$ cat src/rtl/fetch_unit.sv
// Instruction fetch stage: owns the fetch PC, filters ROM responses by echoed
// address into a small in-order buffer, and hands {pc, instruction} to decode.
module fetch_unit #(
  parameter logic [31:0] RESET_PC = 32'h0000_0000,
  parameter int unsigned DEPTH    = 2
) (
  input  logic        clk,
  input  logic        rst,
  input  logic        fetch_en,
  input  logic        redirect_valid,
  input  logic [31:0] redirect_pc,
  output logic [31:0] mem_addr,
  input  logic [31:0] mem_data,
  input  logic [31:0] mem_addr_echo,
  input  logic        mem_read_valid,
  input  logic        mem_ready,
  output logic        inst_valid,
  output logic [31:0] inst_data,
  output logic [31:0] inst_pc,
  input  logic        inst_ready
);
  localparam int unsigned PTR_W = (DEPTH > 1) ? $clog2(DEPTH) : 1;
  localparam int unsigned CNT_W = $clog2(DEPTH) + 1;

  logic [31:0]      r_fetch_pc;
  logic [31:0]      r_buf_pc   [DEPTH];
  logic [31:0]      r_buf_data [DEPTH];
  logic [PTR_W-1:0] r_wptr;
  logic [PTR_W-1:0] r_rptr;
  logic [CNT_W-1:0] r_count;
  logic             r_inst_valid;
  logic [31:0]      r_inst_data;
  logic [31:0]      r_inst_pc;

  logic             w_pop;
  logic             w_space;
  logic             w_echo_match;
  logic             w_accept;
  logic [PTR_W-1:0] w_wptr_nxt;
  logic [PTR_W-1:0] w_rptr_nxt;
  logic [CNT_W-1:0] w_count_nxt;
  logic             w_head_is_new;
  logic [31:0]      w_head_pc;
  logic [31:0]      w_head_data;
  logic             w_unused_bits;

  assign mem_addr   = r_fetch_pc;
  assign inst_valid = r_inst_valid;
  assign inst_data  = r_inst_data;
  assign inst_pc    = r_inst_pc;

  assign w_pop        = r_inst_valid & inst_ready;
  assign w_space      = (r_count < CNT_W'(DEPTH)) | w_pop;
  assign w_echo_match = ({mem_addr_echo[31:2], 2'b00} == r_fetch_pc);
  assign w_accept     = fetch_en & mem_ready & mem_read_valid & w_echo_match
                        & w_space & ~redirect_valid;

  assign w_wptr_nxt  = w_accept ? r_wptr + PTR_W'(1) : r_wptr;
  assign w_rptr_nxt  = w_pop    ? r_rptr + PTR_W'(1) : r_rptr;
  assign w_count_nxt = r_count + CNT_W'(w_accept) - CNT_W'(w_pop);

  // The next head is the word being written now when the buffer would otherwise be empty.
  assign w_head_is_new = w_accept & (r_wptr == w_rptr_nxt);
  assign w_head_pc     = w_head_is_new ? r_fetch_pc : r_buf_pc[w_rptr_nxt];
  assign w_head_data   = w_head_is_new ? mem_data   : r_buf_data[w_rptr_nxt];

  assign w_unused_bits = ^{mem_addr_echo[1:0], redirect_pc[1:0]};

  // Buffer storage needs no reset; occupancy is tracked by r_count.
  always_ff @(posedge clk) begin
    if (w_accept) begin
      r_buf_pc[r_wptr]   <= r_fetch_pc;
      r_buf_data[r_wptr] <= mem_data;
    end
  end

  always_ff @(posedge clk) begin
    if (rst) begin
      r_fetch_pc   <= RESET_PC;
      r_wptr       <= '0;
      r_rptr       <= '0;
      r_count      <= '0;
      r_inst_valid <= 1'b0;
      r_inst_data  <= '0;
      r_inst_pc    <= '0;
    end else if (redirect_valid) begin
      r_fetch_pc   <= {redirect_pc[31:2], 2'b00};
      r_wptr       <= '0;
      r_rptr       <= '0;
      r_count      <= '0;
      r_inst_valid <= 1'b0;
    end else begin
      if (w_accept) begin
        r_fetch_pc <= r_fetch_pc + 32'd4;
      end
      r_wptr       <= w_wptr_nxt;
      r_rptr       <= w_rptr_nxt;
      r_count      <= w_count_nxt;
      r_inst_valid <= (w_count_nxt != '0);
      if (w_count_nxt != '0) begin
        r_inst_data <= w_head_data;
        r_inst_pc   <= w_head_pc;
      end
    end
  end
endmodule

$ cat config.mk
export PLATFORM = ihp-sg13g2
export DESIGN_NAME = fetch_unit
export DESIGN_NICKNAME = d
export VERILOG_FILES = /design/src/rtl/fetch_unit.sv
export SDC_FILE = /design/constraint.sdc
export NUM_CORES = 1
export LEC_CHECK = 0
export BUFFER_PORTS_ARGS = -buffer_cell sg13g2_buf_2
export CORE_ASPECT_RATIO = 1.25
export CORE_MARGIN = 24
export CORE_UTILIZATION = 44
export CTS_CLUSTER_DIAMETER = 60
export DETAILED_ROUTE_END_ITERATION = 10
export PLACE_DENSITY = 0.66
export RECOVER_POWER = 25
export SETUP_SLACK_MARGIN = 0.3
export SYNTH_ARGS = -nofsm -noshare
export SYNTH_HDL_FRONTEND = slang
export SYNTH_SLANG_ARGS = --single-unit
$ cat constraint.sdc
create_clock -name clk -period 3.7 [get_ports clk]
set_input_delay 0.555 -clock clk [delete_from_list [all_inputs] [get_ports clk]]
set_output_delay 0.555 -clock clk [all_outputs]
set_load 0.05 [all_outputs]
==> results of run 1 <==
-- layer usage --
metal / up-vias / part of all wire [%] / global-route usage (%)
Metal5: - / 0 / 0
Metal1: 4302 / - / -
Metal2: 3580 / 52 / 19.54
Metal4: 0 / 2.9 / 0.4487
Metal3: 136 / 45 / 12.90
-- cell usage in the layout, fill, tap and decap left out, types with 18 or more instances in the layout --
cell / count
nand3_1: 71
inv_1: 77
xor2_1: 36
dfrbpq_1: 221
a21oi_1: 29
buf_16: 32
nor2_1: 21
o21ai_1: 83
buf_1: 175
mux2_1: 249
buf_2: 115
tiehi: 221
and2_1: 18
-- stage by stage --
step / utilization [%] / instance area (um^2) / hold WS [ns]
after floorplan: - / 22170 / 0.2986
after global placement: 50.90 / 23390 / 0.2884
after detailed placement: 50.90 / 23390 / 0.2882
after CTS: 54.66 / 25110 / 0.2975
after global routing: 54.35 / 24970 / 0.3085
final: 54.35 / 24970 / 0.2917
-- worst max-delay path, cell delays in order --
cell and delay, ns:
buf_2 0.05, nand2_1 0.21, xor2_1 0.51, xnor2_1 0.15
nor4_1 0.30, buf_1 0.33, buf_1 0.30, mux2_1 0.17
nand3_1 0.12, o21ai_1 0.07
-- path summary, 6_finish.rpt --
check                                         startpoint                  endpoint  slack (ns)  cells after the start
worst min register to register  inst_pc[22]$_SDFFE_PP0P_  inst_pc[22]$_SDFFE_PP0P_        0.29                      2
worst max-delay path                          inst_ready   inst_pc[5]$_SDFFE_PP0P_        1.10                     10
worst max register to register     inst_valid$_SDFF_PP0_   inst_pc[5]$_SDFFE_PP0P_        1.19                      9
worst min-delay path            inst_pc[22]$_SDFFE_PP0P_  inst_pc[22]$_SDFFE_PP0P_        0.29                      2
-- flip-flops by register name, indices dropped and copies added, names as in the netlist --
signal	flops
r_wptr	1
r_buf_data	64
inst_valid	1
r_buf_pc	60
r_count	2
inst_data	32
inst_pc	30
r_rptr	1
mem_addr	30
-- cell type report --
type / count / area (um^2)
Sequential cell: 221 / 10830
Fill cell: 2552 / 20980
Clock inverter: 7 / 39.92
Clock buffer: 42 / 1687
Tie cell: 225 / 1633
Inverter: 71 / 386.5
Timing Repair Buffer: 291 / 2337
Multi-Input combinational cell: 599 / 8063
-- power by group --
group / switching [mW] / total [mW] / internal, mW
Sequential: 0.0236 / 3.28 / 3.26
Clock: 0.732 / 2.19 / 1.46
Combinational: 0.149 / 0.214 / 0.0648
Total: 0.904 / 5.69 / 4.78
-- Yosys cell counts --
master / instances / area share (%)
buf_8: 4 / 0.46
a21oi_1: 29 / 1.3
and2_1: 18 / 0.79
a21o_2: 1 / 0.071
mux2_1: 249 / 22
dfrbpq_1: 221 / 53
xnor2_1: 10 / 0.71
nor2b_1: 2 / 0.088
or4_1: 1 / 0.071
buf_1: 47 / 1.7
nand3b_1: 1 / 0.062
xor2_1: 36 / 2.5
buf_2: 35 / 1.5
nand4_1: 12 / 0.64
nand3_1: 71 / 3.1
tielo: 1 / 0.035
nor3_1: 8 / 0.35
and3_1: 4 / 0.25
buf_16: 7 / 1.5
a22oi_1: 12 / 0.63
nand2_1: 14 / 0.49
inv_1: 71 / 1.9
a221oi_1: 3 / 0.21
buf_4: 13 / 0.92
mux2_2: 1 / 0.097
nand2b_1: 3 / 0.13
nor2_1: 21 / 0.74
nor4_2: 2 / 0.21
and4_1: 7 / 0.49
nor4_1: 11 / 0.58
o21ai_1: 83 / 3.7
tiehi: 1 / 0.035
-- cell families after synthesis --
| kind of cell | Yosys count | share of synthesized area (%) |
|---|---|---|
| xor+xnor | 46 | 3.249 |
| flops | 221 | 52.69 |
| simple gates | 175 | 8.044 |
| compound gates | 128 | 5.861 |
| mux | 250 | 22.08 |
| buf+inv | 177 | 8.008 |
| other cells | 2 | 0.07064 |
==> key figures, run 1 <==
Status
  • Status: completed

CTS
  • Worst-skew pair later-pin latency: 0.29 ns
  • Hold buffer count at cts: 0
  • CTS sink cnt: 221
  • Max clock buf depth: 3
  • CTS Buf Count: 38
  • CTS tree: built
  • Clock root buffer: buf_8
  • Post-CTS setup buffer count: 0
  • H-Tree Depth: 3
  • Gates resized, CTS repair: 0
  • Clock transition at path regs: 0.02 ns

Layout
  • Area grow syn2layout: 21.53%
  • Final std cells w/o fill: 1456
  • Nets: 1550
  • # diodes: 0
  • Fraction of layout cells with a size suffix above 1: 11.20%

Detailed routing
  • DR WL Metal3: 19100 um
  • Wl on Metal2: 22430 um
  • Initial DRC Count: 351
  • ANT nets after route: 0
  • DR WL Metal4: 1225 um
  • Vias per cell: 5.507
  • DR vias: 8018
  • Routed wire length: 42750 um
  • Avg WL per Cell: 29.36 um
  • Residual DRC: 0
  • Drt pass-1 iters: 4

Global route
  • Tot GR Track Use: 8.053%
  • Initial antenna violation count: 0
  • Number of global-route vias before repair: 8729
  • GR Overflow Total: 0
  • First-pass GRT wire length: 64300 um
  • Largest net degree at the start of global routing: 9

Floorplanning
  • Die area: 69880 um^2
  • Initial Util: 44.72%
  • Die Width: 241.3 um
  • Chip height: 289.6 um
  • Tap cell count: 0
  • # IOs: 200
  • Rows: 63
  • Core area: 45950 um^2

Pwr
  • PwrDens: 227.7 nW/um^2
  • VDD IR-drop max: 0.002076 V
  • Pleak: 1440 nW
  • Pwr Total: 5.686 mW

Timing
  • Endpoints failing setup: 0
  • Tmin final: 2.600 ns
  • Max-fanout violation count: 0
  • Setup TNS: 0 ns
  • Measured slew at the worst slew-check pin: 0.5564 ns
  • Skew final: 0.007519 ns
  • Slew headroom: 77.81%
  • RSZ-0062 raised after global routing: no
  • Fin. Hold Viols: 0
  • Period utilisation layout: 70.28%
  • Fin. max-slew vios: 0
  • Max Fclk: 0.3846 GHz
  • PnR worst setup slack: 1.100 ns

Synth
  • Cells after Synth: 999
  • Synthesized flop and latch total: 221
  • YS warnings: 1
  • Count of different cell masters after synthesis: 32
  • Synthesized area per cell: 20.57 um^2
  • Synthesized area: 20550 um^2
  • Seq/Total Area, Yosys: 52.69%

Place
  • DP Wirelength: 33560 um
  • GPL Wtd Cong: 0.5656
  • Port buffer count: 191
  • Placed insts: 1407
  • Placement Setup Slack: 0.7752 ns

Worst setup path
  • Crit path launch type: input port
  • Crit. End Element: flop
  • Worst-path fanout max: 8
  • Crit Path Category: input port to flop
  • Crit path DAT: 2.76 ns
  • CP required: 3.86 ns

Job
  • MaxCap Viol Count: 0

Worst hold path
  • Hold Path Class: flop to flop
(Power assumes the default switching activity.)
==> inputs of run 2 (changes only) <==
clock period = 2.4 ns   (was 3.7 ns; I/O delays follow)
==> run 2 against run 1 <==
  * Critical path depth shrank 1
  * Via count grew 0.11%
  * Register-to-register slack lost 0.78 ns
  * Clock skew grew 0.0032 ns
  * Global-route usage is essentially flat
  * Setup slack lost 0.69 ns
  * Wire length grew 1.2%
  * Final area grew 2.5%
  * Core utilization grew 1.4 points
  * Count of clock-buffer cells in the layout grew 3
==> key figures, run 2 (synthesis results as in run 1) <==
Status
  • Status: completed

Detailed routing
  • Vias per cell: 5.405
  • Initial DRC Count: 345
  • ANT nets after route: 0
  • Avg WL per Cell: 29.13 um
  • Residual DRC: 0
  • DR vias: 8027
  • Drt pass-1 iters: 5
  • Routed wire length: 43260 um

Worst setup path
  • Flop-to-flop setup slack: 0.41 ns
  • Crit Path Category: flop to flop
  • Crit path DAT: 2.16 ns
  • Reg2Reg Depth: 9
  • Worst R2R End: r_buf_data[0][30]$_DFFE_PP_
  • Worst-path fanout max: 8
  • CP required: 2.57 ns
  • Launching point of the worst reg2reg path: mem_addr[7]$_SDFFE_PP0P_
  • Crit. End Element: flop
  • Crit path launch type: flop

Layout
  • # diodes: 0
  • Final std cells w/o fill: 1485
  • Leading cell type in the layout, fill and taps excluded: mux2_1
  • Layout fillers: 2498
  • Commonest cells after routing, fill and taps aside: mux2_1 (249), tiehi (221), dfrbpq_1 (219)
  • Fraction of layout cells with a size suffix above 1: 14.68%
  • Reg with most FFs: r_buf_data
  • Area grow syn2layout: 24.60%
  • Max reg flops: 64
  • Nets: 1580

Timing
  • Fin. Hold Viols: 0
  • Max Fclk: 0.5025 GHz
  • Slew headroom: 83.71%
  • Setup TNS: 0 ns
  • Tmin final: 1.990 ns
  • Fin. max-slew vios: 0
  • Period utilisation layout: 82.91%
  • Max-fanout violation count: 0
  • Fin Hold WS: 0.2508 ns
  • Measured slew at the worst slew-check pin: 0.4086 ns
  • Endpoints failing setup: 0
  • RSZ-0062 raised after global routing: no
  • Skew final: 0.01074 ns

Worst hold path
  • Number of cells on the worst hold path: 3
  • Hold Path Class: input port to flop
  • HP Start: redirect_pc[26]
  • Hold EP: mem_addr[26]$_SDFFE_PP0P_

CTS
  • Max clock buf depth: 3
  • Clock root buffer: buf_8
  • CTS sink cnt: 221
  • H-Tree Depth: 3
  • Clock transition at path regs: 0.02 ns
  • CTS tree: built
  • Hold buffer count at cts: 0
  • CTS Buf Count: 40
  • Worst-skew pair later-pin latency: 0.29 ns

Floorplanning
  • Initial Util: 44.72%
  • Rows: 63
  • Chip height: 289.6 um
  • Die area: 69880 um^2
  • Die Width: 241.3 um
  • Tap cell count: 0
  • Core area: 45950 um^2
  • # IOs: 200

Global route
  • First-pass GRT wire length: 64220 um
  • Number of global-route vias before repair: 8649
  • Largest net degree at the start of global routing: 9
  • Tot GR Track Use: 8.065%
  • Initial antenna violation count: 0
  • GR Overflow Total: 0

Pwr
  • PwrDens: 350.1 nW/um^2
  • Pleak: 1421 nW
  • VDD IR-drop max: 0.005869 V

Place
  • Placed insts: 1434
  • DP Wirelength: 34090 um
  • GPL Wtd Cong: 0.5678
  • Port buffer count: 191

Job
  • MaxCap Viol Count: 0
## run 2: changes by cell type in the layout (fill, tap and decap cells not counted), moves of 2 or more
cell | previous run | this run
dfrbpq_1 | 221 | 219
buf_8 | 11 | 21
buf_4 | 0 | 12
buf_2 | 115 | 135
nor4_2 | 2 | 5
inv_1 | 77 | 72
inv_2 | 1 | 3
buf_16 | 32 | 34
dfrbpq_2 | 0 | 2
buf_1 | 175 | 162
nor4_1 | 11 | 8
## run 2: what timing repair did
action / 4_1_cts / 5_1_grt
endpoints found under the setup margin: 30 / 132
setup buffers: 1 / 0
gates resized for setup: 2 / 12
pin swaps: 2 / 2
## run 2: critical path: stages, from the launching register on
cell and delay [ns]:
dfrbpq_1 0.23, xor2_1 0.14, nor4_2 0.17, nand4_1 0.20
buf_2 0.15, or4_1 0.22, nor2_1 0.18, buf_2 0.22
buf_4 0.18, mux2_1 0.17
## run 2: report_power, final
group	total [mW]	switching (mW)	internal, mW
sequential	5.05	0.0255	5.02
clock	3.56	1.16	2.40
combinational	0.355	0.247	0.109
total	8.96	1.43	7.53
## run 2: area by class of cell
type / instances / area (um^2) / area share (%)
clock buffer: 45 / 1802 / 7.037
sequential: 221 / 10830 / 42.30
inverter: 71 / 386.5 / 1.509
clock inverter: 5 / 38.10 / 0.1488
multi-input combinational: 599 / 8105 / 31.65
tie: 225 / 1633 / 6.378
timing repair buffer: 319 / 2811 / 10.98
## run 2: worst max-delay path by stage
stage	startpoint	to	slack (ns)	cells past startpoint
after global placement	mem_addr_echo[18]	inst_data[22]$_SDFFE_PP0P_	0.04	11
final	mem_addr[7]$_SDFFE_PP0P_	r_buf_data[0][30]$_DFFE_PP_	0.41	9
after detailed placement	mem_addr_echo[18]	inst_data[25]$_SDFFE_PP0P_	0.005	11
after global routing	inst_valid$_SDFF_PP0_	inst_pc[27]$_SDFFE_PP0P_	0.28	10
after floorplan	mem_addr[18]$_SDFFE_PP0P_	inst_data[0]$_SDFFE_PP0P_	0.40	12
after CTS	mem_addr[7]$_SDFFE_PP0P_	inst_data[13]$_SDFFE_PP0P_	0.32	11
## run 2: per-layer routing
| metal | share of wire, % | wire (um) | GRT usage [%] | up-vias |
|---|---|---|---|---|
| Metal2 | 53 | 23100 | 19.61 | 3547 |
| Metal3 | 45 | 19370 | 13.14 | 124 |
| Metal4 | 1.8 | 773 | 0.1291 | 2 |
| Metal5 | 0.014 | 6 | 0 | - |
| Metal1 | - | - | - | 4354 |
## run 2: metrics by stage
| step | setup slack (ns) | power [mW] | cell area, um^2 | utilization (%) |
|---|---|---|---|---|
| 6_report | 0.4101 | 8.964 | 25600 | 55.72 |
| 5_1_grt | 0.2792 | 9.183 | 25600 | 55.72 |
| 4_1_cts | 0.3249 | 9.006 | 25700 | 55.93 |
| 3_5_place_dp | 0.004849 | 5.438 | 23840 | 51.88 |
| 3_3_place_gp | 0.03605 | 5.433 | 23830 | 51.86 |
| 2_1_floorplan | 0.4017 | 5.309 | 22170 | - |
==> inputs of run 3 (changes only) <==
ABC_AREA = 1   (was unset)
clock period = 2 ns   (was 2.4 ns; I/O delays follow)
==> run 3 against run 2 <==
  * The run now ends with setup timing unresolved
  * Sequential share of layout area decreased by 4.5 points
  * Power rose by 20%
  * Sequential power increased by 18%
  * Area after synthesis is essentially flat
  * Critical path depth grew 8
  * Highest routed layer unchanged
  * Final area grew 12%
  * Non-clock buffer count is 166 higher
  * Clock skew down 0.0010 ns
  * Count of clock-buffer cells in the layout is the same
  * Clock power grew 21%
  * Setup slack got worse by 0.48 ns
==> key figures, run 3 <==
Floorplanning
  • Die area: 69830 um^2
  • # IOs: 200
  • Tap cell count: 0
  • Initial Util: 44.68%
  • Chip height: 289.5 um
  • Core area: 45950 um^2
  • Die Width: 241.2 um
  • Rows: 63

Synth
  • Area contributors post-synth: dfrbpq_1 (53%), o21ai_1 (10%), nand2_1 (10%)
  • Synthesized area: 20530 um^2
  • Synth area leader: dfrbpq_1
  • Mux cell area share after synthesis: 0%
  • Top-area cell type share of the netlist area: 52.74%
  • Count of different cell masters after synthesis: 29
  • Simple-gate area share of the yosys netlist: 20.88%
  • Top-count cell post-synth: nand2_1
  • Seq/Total Area, Yosys: 52.74%
  • Synthesized area per cell: 14.75 um^2
  • Xor/xnor cell area share of the yosys netlist: 1.768%
  • YS warnings: 1
  • Synthesized flop and latch total: 221
  • Largest family of logic cells by synthesized area: simple AND/OR/NAND/NOR gates
  • Cells after Synth: 1392
  • Top post-synthesis cells by count: nand2_1 (288), o21ai_1 (234), dfrbpq_1 (221)
  • Compound-Gate Fraction of Synth Area: 17.45%
  • Synth Flop Type: dfrbpq_1

CTS
  • Worst-skew pair later-pin latency: 0.30 ns
  • Clock root buffer: buf_8
  • Clock transition at path regs: 0.03 ns
  • Max clock buf depth: 3
  • CTS Buf Count: 40
  • Hold buffer count at cts: 0
  • H-Tree Depth: 3
  • CTS tree: built
  • CTS sink cnt: 221

Worst setup path
  • Worst-path fanout max: 6
  • Crit Path Category: flop to flop
  • CP top delay family: simple AND/OR/NAND/NOR gates
  • Max incr delay on CP: 0.19 ns
  • Crit path launch type: flop
  • CP required: 2.17 ns
  • CP max stage cell: dfrbpq_2
  • Buf/Inv on CP: 6
  • Crit. End Element: flop
  • Crit path DAT: 2.23 ns
  • Critical-path cell list: buf_2, buf_1, nor2b_2, nor4_2, nand4_1, nor4_1, and2_2, xnor2_1, nand2_1, xnor2_1, a21oi_2, buf_2, buf_8, buf_16, buf_1, o21ai_1, nor2b_1

Detailed routing
  • Avg WL per Cell: 23.51 um
  • Residual DRC: 0
  • DR WL Metal3: 20600 um
  • ANT nets after route: 0
  • Vias per cell: 5.300
  • Drt pass-1 iters: 4
  • Wl on Metal2: 25880 um
  • Initial DRC Count: 487
  • DR WL Metal4: 1641 um
  • DR vias: 10860
  • Routed wire length: 48150 um

Timing
  • Endpoints failing setup: 62
  • Setup TNS: -1.806 ns
  • Period utilisation layout: 103.3%
  • Fin. Hold Viols: 0
  • Slew headroom: 85.92%
  • Fin Hold WS: 0.1603 ns
  • PnR worst setup slack: -0.06696 ns
  • Fin. max-slew vios: 0
  • Measured slew at the worst slew-check pin: 0.3529 ns
  • Max-fanout violation count: 0
  • Tmin final: 2.067 ns
  • Max Fclk: 0.4838 GHz
  • Skew final: 0.009708 ns
  • RSZ-0062 raised after global routing: yes

Layout
  • Reg area: 10870 um^2
  • # diodes: 0
  • Multi-input gate area: 8390 um^2
  • Nets: 2142
  • Reg with most FFs: r_buf_data
  • Fraction of layout cells with a size suffix above 1: 18.99%
  • Final std cells w/o fill: 2048
  • Layout fillers: 2435
  • Leading cell type in the layout, fill and taps excluded: nand2_1
  • Commonest cells after routing, fill and taps aside: nand2_1 (268), o21ai_1 (234), buf_1 (225)
  • Max reg flops: 64
  • Area grow syn2layout: 40.11%
  • Core Util, Final: 62.60%

Place
  • DP Wirelength: 37810 um
  • Port buffer count: 191
  • GPL Wtd Cong: 0.5572
  • Placed insts: 1961

Worst hold path
  • Hold Path Class: input port to flop

Global route
  • GRT Max-Usage Layer: Metal2
  • Largest net degree at the start of global routing: 9
  • First-pass GRT wire length: 73120 um
  • Initial antenna violation count: 0
  • Number of global-route vias before repair: 10860
  • Metal2 usage: 22.41%
  • Tot GR Track Use: 8.944%
  • GR Overflow Total: 0
  • GR Util Metal3: 14.01%
  • Global Route Metal4 Usage: 0.1967%

Status
  • Failing checks: setup timing
  • Status: finished, violations left

Pwr
  • PwrDens: 373.7 nW/um^2
  • Pleak: 1265 nW
  • Pwr Total: 10.75 mW
  • VDD IR-drop max: 0.01610 V

Job
  • MaxCap Viol Count: 0
[run 3: metal layers]
| metal | vias up | part of all wire (%) |
|---|---|---|
| Metal3 | 229 | 43 |
| Metal1 | 5828 | - |
| Metal2 | 4796 | 54 |
| Metal5 | - | 0.060 |
| Metal4 | 2 | 3.4 |
[run 3: power breakdown]
group          switching, mW  total (mW)  internal, mW
clock network           1.42        4.30          2.88
logic                  0.325       0.487         0.161
registers             0.0233        5.96          5.94
total                   1.77        10.7          8.98
[run 3: kinds of logic after synthesis]
group / after synthesis
AOI/OAI and AO/OA: 387
xor gates and xnor gates: 25
buffers and inverters: 223
DFF: 221
other: 2
and+or+nand+nor: 534
[run 3: cell type report]
| type | count | area share, % |
|---|---|---|
| sequential | 221 | 37.79 |
| multi-input combinational | 946 | 29.17 |
| timing repair buffer | 485 | 18.56 |
| clock buffer | 45 | 6.263 |
| tie | 225 | 5.677 |
| inverter | 120 | 2.397 |
| clock inverter | 6 | 0.1451 |
[run 3: final timing paths]
kind | end | depth (start not counted) | slack (ns) | from
worst min-delay path | mem_addr[6]$_SDFFE_PP0P_ | 2 | 0.16 | rst
worst min register to register | r_buf_data[1][26]$_DFFE_PP_ | 2 | 0.29 | r_buf_data[1][26]$_DFFE_PP_
worst max-delay path | inst_pc[10]$_SDFFE_PP0P_ | 17 | -0.07 | mem_addr[2]$_SDFFE_PP0P_
worst max register to register | inst_pc[10]$_SDFFE_PP0P_ | 17 | -0.07 | mem_addr[2]$_SDFFE_PP0P_
[run 3: per-stage QoR]
step / setup slack, ns / instance area (um^2)
floorplan: -0.04244 / 22590
detailed placement: -0.2468 / 25760
global route: -0.2150 / 28770
finish: -0.06696 / 28770
global placement: -0.2133 / 25760
CTS: -0.03643 / 28510
[run 3: what timing repair did]
item / CTS / global route
endpoints found under the hold margin: 0 / 0
pin swaps: 14 / 24
setup buffers: 26 / 10
gates resized for setup: 89 / 51
setup endpoints to repair: 213 / 211
